### src/rtl/if_fetch_ctrl.sv
// Instruction-fetch stage controller: issues one memory request at a time,
// holds the returned word for ID, and handles redirects and misaligned PCs.
//
// state   | meaning
// --------+----------------------------------------------------------
// S_REQ   | inst_req asserted for pc, waiting for inst_addr_ok
// S_WAIT  | request accepted, waiting for inst_data_ok
// S_HOLD  | fetched word presented to ID until it is accepted
// S_FAULT | misaligned pc presented to ID as an address fault
module if_fetch_ctrl #(
  parameter logic [31:0] RESET_PC = 32'hbfc00000
) (
  input  logic        clock,
  input  logic        reset,
  input  logic        redirect_valid,
  input  logic [31:0] redirect_target,
  input  logic        id_allow_in,
  output logic        inst_req,
  output logic [31:0] inst_addr,
  input  logic        inst_addr_ok,
  input  logic        inst_data_ok,
  input  logic [31:0] inst_rdata,
  output logic        fetch_valid,
  output logic [31:0] fetch_pc,
  output logic [31:0] fetch_inst,
  output logic        fetch_addr_fault
);

  typedef enum logic [1:0] {
    S_REQ   = 2'd0,
    S_WAIT  = 2'd1,
    S_HOLD  = 2'd2,
    S_FAULT = 2'd3
  } state_e;

  state_e      state_q, state_d;
  logic [31:0] pc_q, pc_d;
  logic        discard_q, discard_d;
  logic [31:0] inst_q, inst_d;
  logic        presenting;

  // A misaligned pc never reaches memory; it goes straight to ID as a fault.
  function automatic state_e fetch_state(input logic [31:0] pc);
    return (pc[1:0] != 2'b00) ? S_FAULT : S_REQ;
  endfunction

  always_ff @(posedge clock) begin
    if (reset) begin
      state_q   <= S_REQ;
      pc_q      <= RESET_PC;
      discard_q <= 1'b0;
      inst_q    <= 32'h0;
    end else begin
      state_q   <= state_d;
      pc_q      <= pc_d;
      discard_q <= discard_d;
      inst_q    <= inst_d;
    end
  end

  assign presenting = (state_q == S_HOLD) || (state_q == S_FAULT);

  always_comb begin
    state_d   = state_q;
    pc_d      = pc_q;
    discard_d = discard_q;
    inst_d    = inst_q;
    unique case (state_q)
      S_REQ: begin
        if (redirect_valid) begin
          pc_d = redirect_target;
          if (inst_addr_ok) begin
            discard_d = 1'b1;
            state_d   = S_WAIT;
          end else begin
            state_d = fetch_state(redirect_target);
          end
        end else if (inst_addr_ok) begin
          state_d = S_WAIT;
        end
      end
      S_WAIT: begin
        if (redirect_valid) begin
          pc_d = redirect_target;
          if (inst_data_ok) begin
            discard_d = 1'b0;
            state_d   = fetch_state(redirect_target);
          end else begin
            discard_d = 1'b1;
          end
        end else if (inst_data_ok) begin
          if (discard_q) begin
            discard_d = 1'b0;
            state_d   = fetch_state(pc_q);
          end else begin
            inst_d  = inst_rdata;
            state_d = S_HOLD;
          end
        end
      end
      S_HOLD, S_FAULT: begin
        // Redirect wins over an ID handshake in the same cycle.
        if (redirect_valid) begin
          pc_d    = redirect_target;
          state_d = fetch_state(redirect_target);
        end else if (id_allow_in) begin
          pc_d    = pc_q + 32'd4;
          state_d = fetch_state(pc_q + 32'd4);
        end
      end
      default: state_d = S_REQ;
    endcase
  end

  assign inst_req         = !reset && (state_q == S_REQ);
  assign inst_addr        = pc_q;
  assign fetch_valid      = !reset && presenting && !redirect_valid;
  assign fetch_pc         = pc_q;
  assign fetch_inst       = (state_q == S_FAULT) ? 32'h0 : inst_q;
  assign fetch_addr_fault = !reset && (state_q == S_FAULT);

endmodule

### config.mk
export PLATFORM = ihp-sg13g2
export DESIGN_NAME = if_fetch_ctrl
export DESIGN_NICKNAME = d
export VERILOG_FILES = /design/src/rtl/if_fetch_ctrl.sv
export SDC_FILE = /design/constraint.sdc
export NUM_CORES = 1
export LEC_CHECK = 0
export ABC_AREA = 1
export BUFFER_PORTS_ARGS = -buffer_cell sg13g2_buf_2
export CAP_MARGIN = 20
export CORE_MARGIN = 20
export CORE_UTILIZATION = 35
export DETAILED_ROUTE_END_ITERATION = 10
export SKIP_LAST_GASP = 1
export SYNTH_ARGS = -nofsm -noshare
export SYNTH_HDL_FRONTEND = slang
export SYNTH_SLANG_ARGS = --single-unit
### constraint.sdc
create_clock -name clock -period 5.3 [get_ports clock]
set_input_delay 0.53 -clock clock [delete_from_list [all_inputs] [get_ports clock]]
set_output_delay 0.53 -clock clock [all_outputs]
set_load 0.01 [all_outputs]
==> results of run 1 <==
## power groups by stage
stage               clock [W]  sequential, W  combinational (W)
floorplan                   0       0.000772           0.000134
global placement            0       0.000774           0.000230
detailed placement          0       0.000777           0.000231
CTS                  0.000660       0.000771           0.000232
global route         0.000682       0.000775           0.000259
finish               0.000647       0.000771           0.000230
## layout make-up
class / count / area, um2 / area share
tie: 67 / 486 / 0.0503
clock buffer: 17 / 749 / 0.0775
inverter: 68 / 370 / 0.0383
timing repair buffer: 208 / 1810 / 0.188
multi-input combinational: 319 / 2900 / 0.300
clock inverter: 13 / 70.8 / 0.00732
sequential: 67 / 3280 / 0.339
## routing by layer
| layer | track usage | vias to the layer above | routed length, um |
|---|---|---|---|
| Metal5 | 0 | - | 0 |
| Metal2 | 0.168 | 1724 | 8720 |
| Metal4 | 0.00216 | 0 | 442 |
| Metal1 | - | 2137 | - |
| Metal3 | 0.120 | 74 | 8430 |
## cell usage in the layout, fill, tap and decap left out, drive strengths merged
cell    synthesis  routed
a21o           10      10
a21oi          69      69
a221oi          6       6
and2            2       2
buf            63     225
dfrbpq         67      67
inv            68      81
nand2          42      42
nand2b          7       7
nand3           5       5
nand4          10      10
nor2           58      58
nor2b           3       3
nor3           14      14
nor4            1       1
o21ai          82      82
or2             2       2
tiehi           1      67
xnor2           7       7
xor2            1       1
## tightest hold or removal path, delay by kind of cell, from the launching register on
kind | cells | cell delay, ps
AO/OA/AOI/OAI | 1 | 50
buffers and inverters | 1 | 40
flip-flops | 1 | 160
## stage by stage
| stage | instances | hold slack, ps |
|---|---|---|
| 3_5_place_dp | 729 | 287 |
| 5_1_grt | 759 | 311 |
| 6_report | 759 | 288 |
| 2_1_floorplan | 584 | 269 |
| 4_1_cts | 759 | 294 |
| 3_3_place_gp | 729 | 281 |
## flip-flops by register name, indices dropped and copies added, names as in the netlist
signal	count
state_q	2
discard_q	1
inst_q	32
fetch_pc	32
## logic make-up after synthesis
| family | after synthesis | share of synthesized area |
|---|---|---|
| XOR/XNOR | 8 | 0.0165 |
| AO/OA/AOI/OAI | 167 | 0.226 |
| flip-flops | 67 | 0.467 |
| buffers and inverters | 131 | 0.119 |
| AND/OR/NAND/NOR | 144 | 0.171 |
| other | 1 | 0.00103 |
## worst paths after layout
path	from	endpoint	slack, ps	cells after the start
worst max-delay path	fetch_pc[3]	fetch_pc[28]	2450	14
worst min-delay path	inst_q[19]	inst_q[19]	290	2
worst max register to register	fetch_pc[3]	fetch_pc[28]	2450	14
worst min register to register	inst_q[19]	inst_q[19]	290	2
==> out/metrics.yaml, run 1 <==
route:
  drt-initial-drc-count: 165
  vias: 3935
  ant_nets: 0
  drc_errors: 0
  wl_per_cell_um: 23.2
  via_per_inst: 5.18
  dr.pass1.iters: 4
  drt_wl_total_um: 17600
place:
  gp_congestion: 0.580
  pre_cts_slack_ps: 2560
  port_buffers: 168
  post_dp_cell_area_um2: 8850
  dp_hpwl_um: 14700
synthesis:
  yosysTopAreaCell: "dfrbpq_1"
  ys.flop_type: "dfrbpq_1"
  synth_seq_cells: 67
  yosysWarnings: 1
  yosysUniqueCellTypes: 25
  netlist_top_cells_area: "dfrbpq_1 47%, o21ai_1 11%, a21oi_1 8.9%, buf_1 6.4%, nor2_1 5.9%"
  syn_area_per_cell_um2: 13.6
  yosysMostFrequentCell: "o21ai_1"
  syn_inst: 518
  synthTopCellsByCount: "82 x o21ai_1, 69 x a21oi_1, 68 x inv_1, 67 x dfrbpq_1, 62 x buf_1"
  syn_area_um2: 7020
  ys_seq_area_frac: 0.467
  synth_top_area_frac: 0.467
sta:
  drv_slew: 0
  fmax_mhz: 351
  min_period_over_period: 0.538
  setup_viol: 0
  setup_slack_ps: 2450
  rsz0062_at_grt: "false"
  drv_fanout: 1
  final_hold_viol_count: 0
  tns_ps: 0
  worst_pin_slew_ps: 313
  relSlewSlack: 0.875
  clock_skew_ps: 14.9
  period_needed_ps: 2850
die:
  die_w_um: 182
  die_area_um2: 33000
  num_rows: 36
  n_tap_cell: 0
  ios: 169
  core-area_um2: 19200
  die_h_um: 182
  start_util: 0.366
final_layout:
  final_area_um2: 9670
  nNetsFinal: 818
  drive_gt1_frac: 0.256
  fillers: 1170
  final_util: 0.504
  n_antenna_cell: 0
  area_growth_pct: 37.7
power_and_ir_drop:
  p_comb_frac: 0.140
  p_total_w: 0.00165
  p_int_w: 0.00130
  clockPowerShare: 0.392
  p_leak_nw: 646
  p_per_area_nw_per_um2: 170
  switching_share: 0.213
  seq_power_share: 0.468
  power.switching_w: 0.000351
  ir_worst_vdd_v: 0.00343
clock_network:
  clk_pin_slew_ps: 30
  cts_tree: "done"
  cts_buffers: 17
  cts_max_path_buffers: 2
  clock_tree.root_cell: "buf_8"
  insertion_delay_ps: 300
  cts_sinks: 67
  cts_setup_buffers: 0
  cts_resized: 0
  cts_hold_buf: 0
  htree_levels: 4
global_route:
  grt_use_total: 0.0714
  grt_pass1_wl_um: 27000
  grt_pass1_vias: 4130
  grt_max_degree: 17
  grt_antenna_before_repair: 0
  overflow: 0
run_status:
  violations: "max-fanout violations"
  status: "complete, but fails checks"
run:
  drv_cap: 0
worst_setup_path:
  slowest_stage: "nand4_1"
  crit_chain: "nand3_1 -> nor3_2 -> nand4_1 -> nor3_2 -> nand4_1 -> nor3_2 -> nand4_1 -> nor3_2 -> nand4_1 -> nor3_2 -> nand2_2 -> xnor2_1 -> nor2_2 -> o21ai_1"
  critPathBufInv: 0
  critPathCaptureType: "flop"
  crit_path_max_fanout: 6
  crit_family: "simple AND/OR/NAND/NOR gates"
  cp_common_cell: "nor3_2"
  arrival_ps: 3010
  crit_type: "reg2reg"
  slowest_delay_ps: 270
  required_ps: 5460
  cp-start-kind: "flop"
min_path:
  hp-class: "reg2reg"
No activity file was read; power rests on OpenSTA's default activity.
==> inputs of run 2 (changes only) <==
--- a/config.mk
+++ b/config.mk
@@ -5,7 +5,7 @@
 export SDC_FILE = /design/constraint.sdc
 export NUM_CORES = 1
 export LEC_CHECK = 0
-export ABC_AREA = 1
+export ABC_AREA = 0
 export BUFFER_PORTS_ARGS = -buffer_cell sg13g2_buf_2
 export CAP_MARGIN = 20
 export CORE_MARGIN = 20
==> constraint.sdc (replaced) <==
create_clock -name clock -period 2.6 [get_ports clock]
set_input_delay 0.26 -clock clock [delete_from_list [all_inputs] [get_ports clock]]
set_output_delay 0.26 -clock clock [all_outputs]
set_load 0.01 [all_outputs]
==> run 2 against run 1 <==
Against the previous run: hold slack worse by 160 ps; area after synthesis grew 6.7%; power increased by 90%; count of clock-buffer cells in the layout did not move; largest cell class is now multi-input gates; global-route usage up 0.61 points; via count increased by 10%; worst setup slack worse by 1700 ps; maximum frequency is 54% higher; cell count grew 1.3%; the run still ends with max-fanout violations unresolved; critical path type unchanged; critical endpoint is now fetch_pc[29]; sequential power is 93% higher; largest power group unchanged; cell area is 4.5% higher.
==> out/metrics.yaml, run 2 <==
synthesis:
  yosysWarnings: 1  # unchanged
  ys.flop_type: "dfrbpq_1"
  yosysUniqueCellTypes: 30  # +20%
  synth_top_area_frac: 0.438  # -0.0292
  yosysTopAreaCell: "dfrbpq_1"
  yosysMostFrequentCell: "nand2_1"
  synth_seq_cells: 67  # unchanged
  netlist_top_cells_area: "dfrbpq_1 44%, nand2_1 8.1%, a21oi_1 6.9%, buf_1 6.5%, and2_1 4.5%"
  synthTopCellsByCount: "84 x nand2_1, 67 x buf_1, 67 x dfrbpq_1, 57 x a21oi_1, 37 x and2_1"
  syn_inst: 529  # +2.1%
  syn_area_um2: 7490  # +6.7%
  ys_seq_area_frac: 0.438  # -0.0292
  syn_area_per_cell_um2: 14.2  # +4.4%
run:
  drv_cap: 0  # unchanged
final_layout:
  layout_commonest_cell: "buf_2"
  area_growth_pct: 34.9
  fillers: 1252  # +7.0%
  final_util: 0.495  # -0.00839
  fin_cells: 769  # +1.3%
  n_antenna_cell: 0  # unchanged
  final_cell_mix: "168 x buf_2, 84 x nand2_1, 67 x dfrbpq_1, 67 x tiehi, 57 x a21oi_1"
  drive_gt1_frac: 0.248  # -0.00722
  nNetsFinal: 828  # +1.2%
route:
  drc_errors: 0  # unchanged
  via_per_inst: 5.64  # +8.7%
  vias: 4334  # +10%
  wl_per_cell_um: 26.1  # +13%
  wl_metal2_um: 10500  # +20%
  metal4WireLength_um: 389  # -12%
  ant_nets: 0  # unchanged
  top_layer_used: "Metal4"
  dr.pass1.iters: 4  # unchanged
  drt_wl_total_um: 20100  # +14%
  wl_metal3_um: 9200  # +9.2%
  drt-initial-drc-count: 197  # +19%
place:
  dp.cells: 739  # +1.4%
  dp_hpwl_um: 16700  # +13%
  gp_congestion: 0.560  # -3.5%
  port_buffers: 168  # unchanged
  pre_cts_slack_ps: 812  # -1740 ps
clock_network:
  cts_buffers: 17  # unchanged
  cts_tree: "done"
  cts_sinks: 67  # unchanged
  cts_resized: 0  # unchanged
  cts_setup_buffers: 0  # unchanged
  cts_hold_buf: 0  # unchanged
  cts_max_path_buffers: 2  # unchanged
  clk_pin_slew_ps: 30  # about the same
  insertion_delay_ps: 300  # about the same
  clock_tree.root_cell: "buf_8"
  htree_levels: 4  # unchanged
worst_setup_path:
  crit_chain: "nand3_1 -> nor4_2 -> buf_1 -> buf_1 -> nand4_1 -> a221oi_1"
  crit_type: "reg2reg"
  critPathCaptureType: "flop"
  required_ps: 2740  # -2720 ps
  slowest_delay_ps: 370  # +100 ps
  crit_path_max_fanout: 8  # +2
  cp_common_cell: "buf_1"
  cp-start-kind: "flop"
  slowest_stage: "nand3_1"
  arrival_ps: 1990  # -1020 ps
die:
  die_w_um: 186  # +2.6%
  core-area_um2: 20400  # +6.3%
  ios: 169  # unchanged
  die_area_um2: 34700  # +5.2%
  start_util: 0.367  # +0.00135
  num_rows: 37  # +2.8%
  n_tap_cell: 0  # unchanged
  die_h_um: 186  # +2.6%
global_route:
  grt_max_degree: 17  # unchanged
  grt_use_total: 0.0775  # +0.00614
  grt_pass1_vias: 4415  # +6.9%
  overflow: 0  # unchanged
  grt_pass1_wl_um: 30200  # +12%
  grt_antenna_before_repair: 0  # unchanged
sta:
  fmax_mhz: 540  # +54%
  worst_pin_slew_ps: 534  # +221 ps
  period_needed_ps: 1850  # -1000 ps
  relSlewSlack: 0.787  # -0.0882
  rsz0062_at_grt: "false"
  setup_slack_ps: 748  # -1700 ps
  clock_skew_ps: 11.6  # -3.27 ps
  final_hold_viol_count: 0  # unchanged
  tns_ps: 0  # unchanged
  drv_slew: 0  # unchanged
  min_period_over_period: 0.712  # +0.174
  setup_viol: 0  # unchanged
  drv_fanout: 1  # unchanged
min_path:
  hp-class: "in2reg"
power_and_ir_drop:
  ir_worst_vdd_v: 0.00968  # +180%
  p_per_area_nw_per_um2: 310  # +82%
  p_leak_nw: 694  # +7.5%
run_status:
  violations: "max-fanout violations"
  status: "complete, but fails checks"
## run 2: cell types whose count changed after synthesis, moves of 7 or more
cell      change
inv_1        -56
buf_2        +10
o21ai_1      -59
a21o_1        -7
nor2_1       -31
nor3_1       +10
a221oi_1     +10
and2_1       +35
nand3_1      +17
nor4_1       +14
and4_1       +12
nand2_1      +44
a21oi_1      -12
and3_1        +7
## run 2: cell families (layout without fill, tap and decap cells)
group,after synthesis,in the layout,synth area share
AO/OA/AOI/OAI,101,101,0.136
XOR/XNOR,5,5,0.00969
AND/OR/NAND/NOR,263,263,0.323
buffers and inverters,91,265,0.0896
other,1,67,0.000969
multiplexers,1,1,0.00242
flip-flops,67,67,0.438
## run 2: final timing paths
check / start / endpoint / slack (ps) / cells after the start
max: fetch_pc[6] / fetch_pc[29] / 750 / 6
min: inst_rdata[29] / inst_q[29] / 130 / 3
max reg2reg: fetch_pc[6] / fetch_pc[29] / 750 / 6
min reg2reg: inst_q[29] / inst_q[29] / 290 / 2
## run 2: final cells by class
| type | count | area, um2 | share of cell area |
|---|---|---|---|
| inverter | 12 | 65.3 | 0.00646 |
| multi-input combinational | 370 | 3530 | 0.349 |
| timing repair buffer | 223 | 1920 | 0.190 |
| tie | 67 | 486 | 0.0481 |
| clock buffer | 17 | 749 | 0.0741 |
| clock inverter | 13 | 70.8 | 0.00700 |
| sequential | 67 | 3280 | 0.325 |
## run 2: power breakdown
group / switching [W] / internal (W)
logic: 0.000185 / 0.000138
registers: 0.0000398 / 0.00146
clock network: 0.000383 / 0.000934
## run 2: per-layer routing
metal,up-vias,track usage
Metal3,81,0.124
Metal5,-,0
Metal4,0,0.000914
Metal2,1992,0.193
Metal1,2261,-
## run 2: worst max-delay path, delay by kind of cell (launching register included)
kind | cells | cell delay [ps]
and+or+nand+nor | 3 | 860
buffers and inverters | 2 | 410
DFF | 1 | 250
AOI/OAI and AO/OA | 1 | 180
## run 2: stage by stage
stage	hold WS, ps	instance area, um2	power (W)
floorplan	277	7970	0.00168
global placement	285	9290	0.00182
detailed placement	287	9290	0.00183
CTS	113	10100	0.00316
global route	105	10100	0.00325
finish	128	10100	0.00314
==> inputs of run 3 (changes only) <==
==> constraint.sdc (replaced) <==
create_clock -name clock -period 1.7 [get_ports clock]
set_input_delay 0.17 -clock clock [delete_from_list [all_inputs] [get_ports clock]]
set_output_delay 0.17 -clock clock [all_outputs]
set_load 0.01 [all_outputs]
==> run 3 against run 2 <==
Against the previous run: largest cell class unchanged; sequential share of layout area decreased by 0.19 points; register-to-register slack got worse by 560 ps; via count decreased by 0.74%; flip-flop and latch count unchanged; the flow still finishes with violations (max-fanout violations); global-route usage decreased by 0.11 points; clock skew decreased by 1.4 ps; clock power increased by 53%; critical path depth unchanged.
==> out/metrics.yaml, run 3 (same netlist as run 2, synthesis figures left out) <==
die:
  die_area_um2: 34700  # unchanged
  num_rows: 37  # unchanged
  ios: 169  # unchanged
  core-area_um2: 20400  # unchanged
  start_util: 0.367  # unchanged
  die_h_um: 186  # unchanged
  n_tap_cell: 0  # unchanged
  die_w_um: 186  # unchanged
worst_setup_path:
  required_ps: 1860  # -880 ps
  cp-start-kind: "flop"
  reg2reg_from: "fetch_pc[10]"
  cp-startpoint: "fetch_pc[10]"
  crit_family: "simple AND/OR/NAND/NOR gates"
  crit_path_max_fanout: 8  # unchanged
  critPathBufInv: 2  # unchanged
  r2r_end: "fetch_pc[26]"
  arrival_ps: 1670  # -320 ps
  critPathCaptureType: "flop"
  r2r_setup_slack_ps: 190  # -560 ps
  crit_type: "reg2reg"
  slowest_delay_ps: 410  # +40 ps
  r2r_cells: 6  # unchanged
  slowest_stage: "nor4_2"
  crit_chain: "nand4_1 -> nor4_2 -> buf_2 -> buf_1 -> a21oi_1 -> nor3_1"
final_layout:
  final_cell_mix: "173 x buf_2, 84 x nand2_1, 67 x dfrbpq_1, 67 x tiehi, 57 x a21oi_1"
  final_area_um2: 10200  # +0.59%
  layout_commonest_cell: "buf_2"
  n_antenna_cell: 0  # unchanged
  area_growth_pct: 35.7
  drive_gt1_frac: 0.254  # +0.00582
  nNetsFinal: 834  # +0.72%
power_and_ir_drop:
  ir_worst_vdd_v: 0.00958  # -1.1%
  p_per_area_nw_per_um2: 473  # +52%
  p_leak_nw: 686  # -1.1%
global_route:
  grt_antenna_before_repair: 0  # unchanged
  grt_use_total: 0.0765  # -0.00106
  grt_pass1_wl_um: 30000  # -0.43%
  grt_pass1_vias: 4602  # +4.2%
  overflow: 0  # unchanged
  grt_max_degree: 17  # unchanged
sta:
  period_needed_ps: 1510  # -341 ps
  tns_ps: 0  # unchanged
  min_period_over_period: 0.889  # +0.176
  clock_skew_ps: 10.3  # -1.39 ps
  drv_fanout: 1  # unchanged
  holdWs_ps: 44.5  # -83.8 ps
  drv_slew: 0  # unchanged
  final_hold_viol_count: 0  # unchanged
  relSlewSlack: 0.840  # +0.0532
  rsz0062_at_grt: "false"
  worst_pin_slew_ps: 401  # -133 ps
  setup_viol: 0  # unchanged
  fmax_mhz: 662  # +23%
clock_network:
  cts_setup_buffers: 0  # unchanged
  cts_max_path_buffers: 2  # unchanged
  cts_tree: "done"
  insertion_delay_ps: 300  # about the same
  htree_levels: 4  # unchanged
  clock_tree.root_cell: "buf_8"
  cts_sinks: 67  # unchanged
  cts_hold_buf: 0  # unchanged
  cts_buffers: 17  # unchanged
  cts_resized: 0  # unchanged
  clk_pin_slew_ps: 30  # about the same
place:
  post_dp_cell_area_um2: 9350  # +0.64%
  gp_congestion: 0.562  # +0.38%
  port_buffers: 168  # unchanged
  dp_hpwl_um: 16300  # -2.1%
min_path:
  hp-class: "in2reg"
  worstHoldPathCells: 3  # unchanged
  holdPathEnd: "inst_q[17]"
  min_from: "inst_rdata[17]"
run:
  drv_cap: 0  # unchanged
run_status:
  violations: "max-fanout violations"
  status: "complete, but fails checks"
route:
  via_per_inst: 5.55  # -1.5%
  vias: 4302  # -0.74%
  drt-initial-drc-count: 216  # +9.6%
  drc_errors: 0  # unchanged
  dr.pass1.iters: 4  # unchanged
  wl_per_cell_um: 25.8  # -1.3%
  ant_nets: 0  # unchanged
  drt_wl_total_um: 20000  # -0.50%
-- run 3: tightest hold or removal path, stage by stage --
cell and delay, ps:
buf_2 60, nand2_1 30, a21oi_1 40
-- run 3: routing by layer --
| layer | global-route usage | wire (um) | vias to the layer above |
|---|---|---|---|
| Metal1 | - | - | 2269 |
| Metal2 | 0.189 | 10300 | 1961 |
| Metal5 | 0 | 0 | - |
| Metal3 | 0.124 | 9280 | 72 |
| Metal4 | 0.000261 | 383 | 0 |
-- run 3: how the worst max path moves through the flow --
| stage | to | cells after the start |
|---|---|---|
| 2_1_floorplan | fetch_pc[31] | 5 |
| 3_3_place_gp | fetch_pc[26] | 6 |
| 3_5_place_dp | fetch_pc[26] | 6 |
| 4_1_cts | fetch_pc[26] | 6 |
| 5_1_grt | fetch_pc[26] | 6 |
| 6_report | fetch_pc[26] | 6 |
-- run 3: report_power, final --
group / switching, W / internal [W]
clock: 0.000592 / 0.00143
sequential: 0.0000604 / 0.00223
combinational: 0.000283 / 0.000213
-- run 3: per-stage QoR --
stage	utilization	total power (W)	instances	setup slack, ps
final	0.498	0.00480	775	189
after CTS	0.498	0.00484	775	193
after floorplan	-	0.00257	595	482
after global routing	0.498	0.00497	775	28.7
after detailed placement	0.458	0.00280	745	238
after global placement	0.458	0.00279	745	277
-- run 3: area by class of cell --
type	count	area [um2]
Clock buffer	17	749
Timing Repair Buffer	229	1980
Sequential cell	67	3280
Clock inverter	13	70.8
Inverter	12	65.3
Fill cell	1263	10200
Tie cell	67	486
Multi-Input combinational cell	370	3530
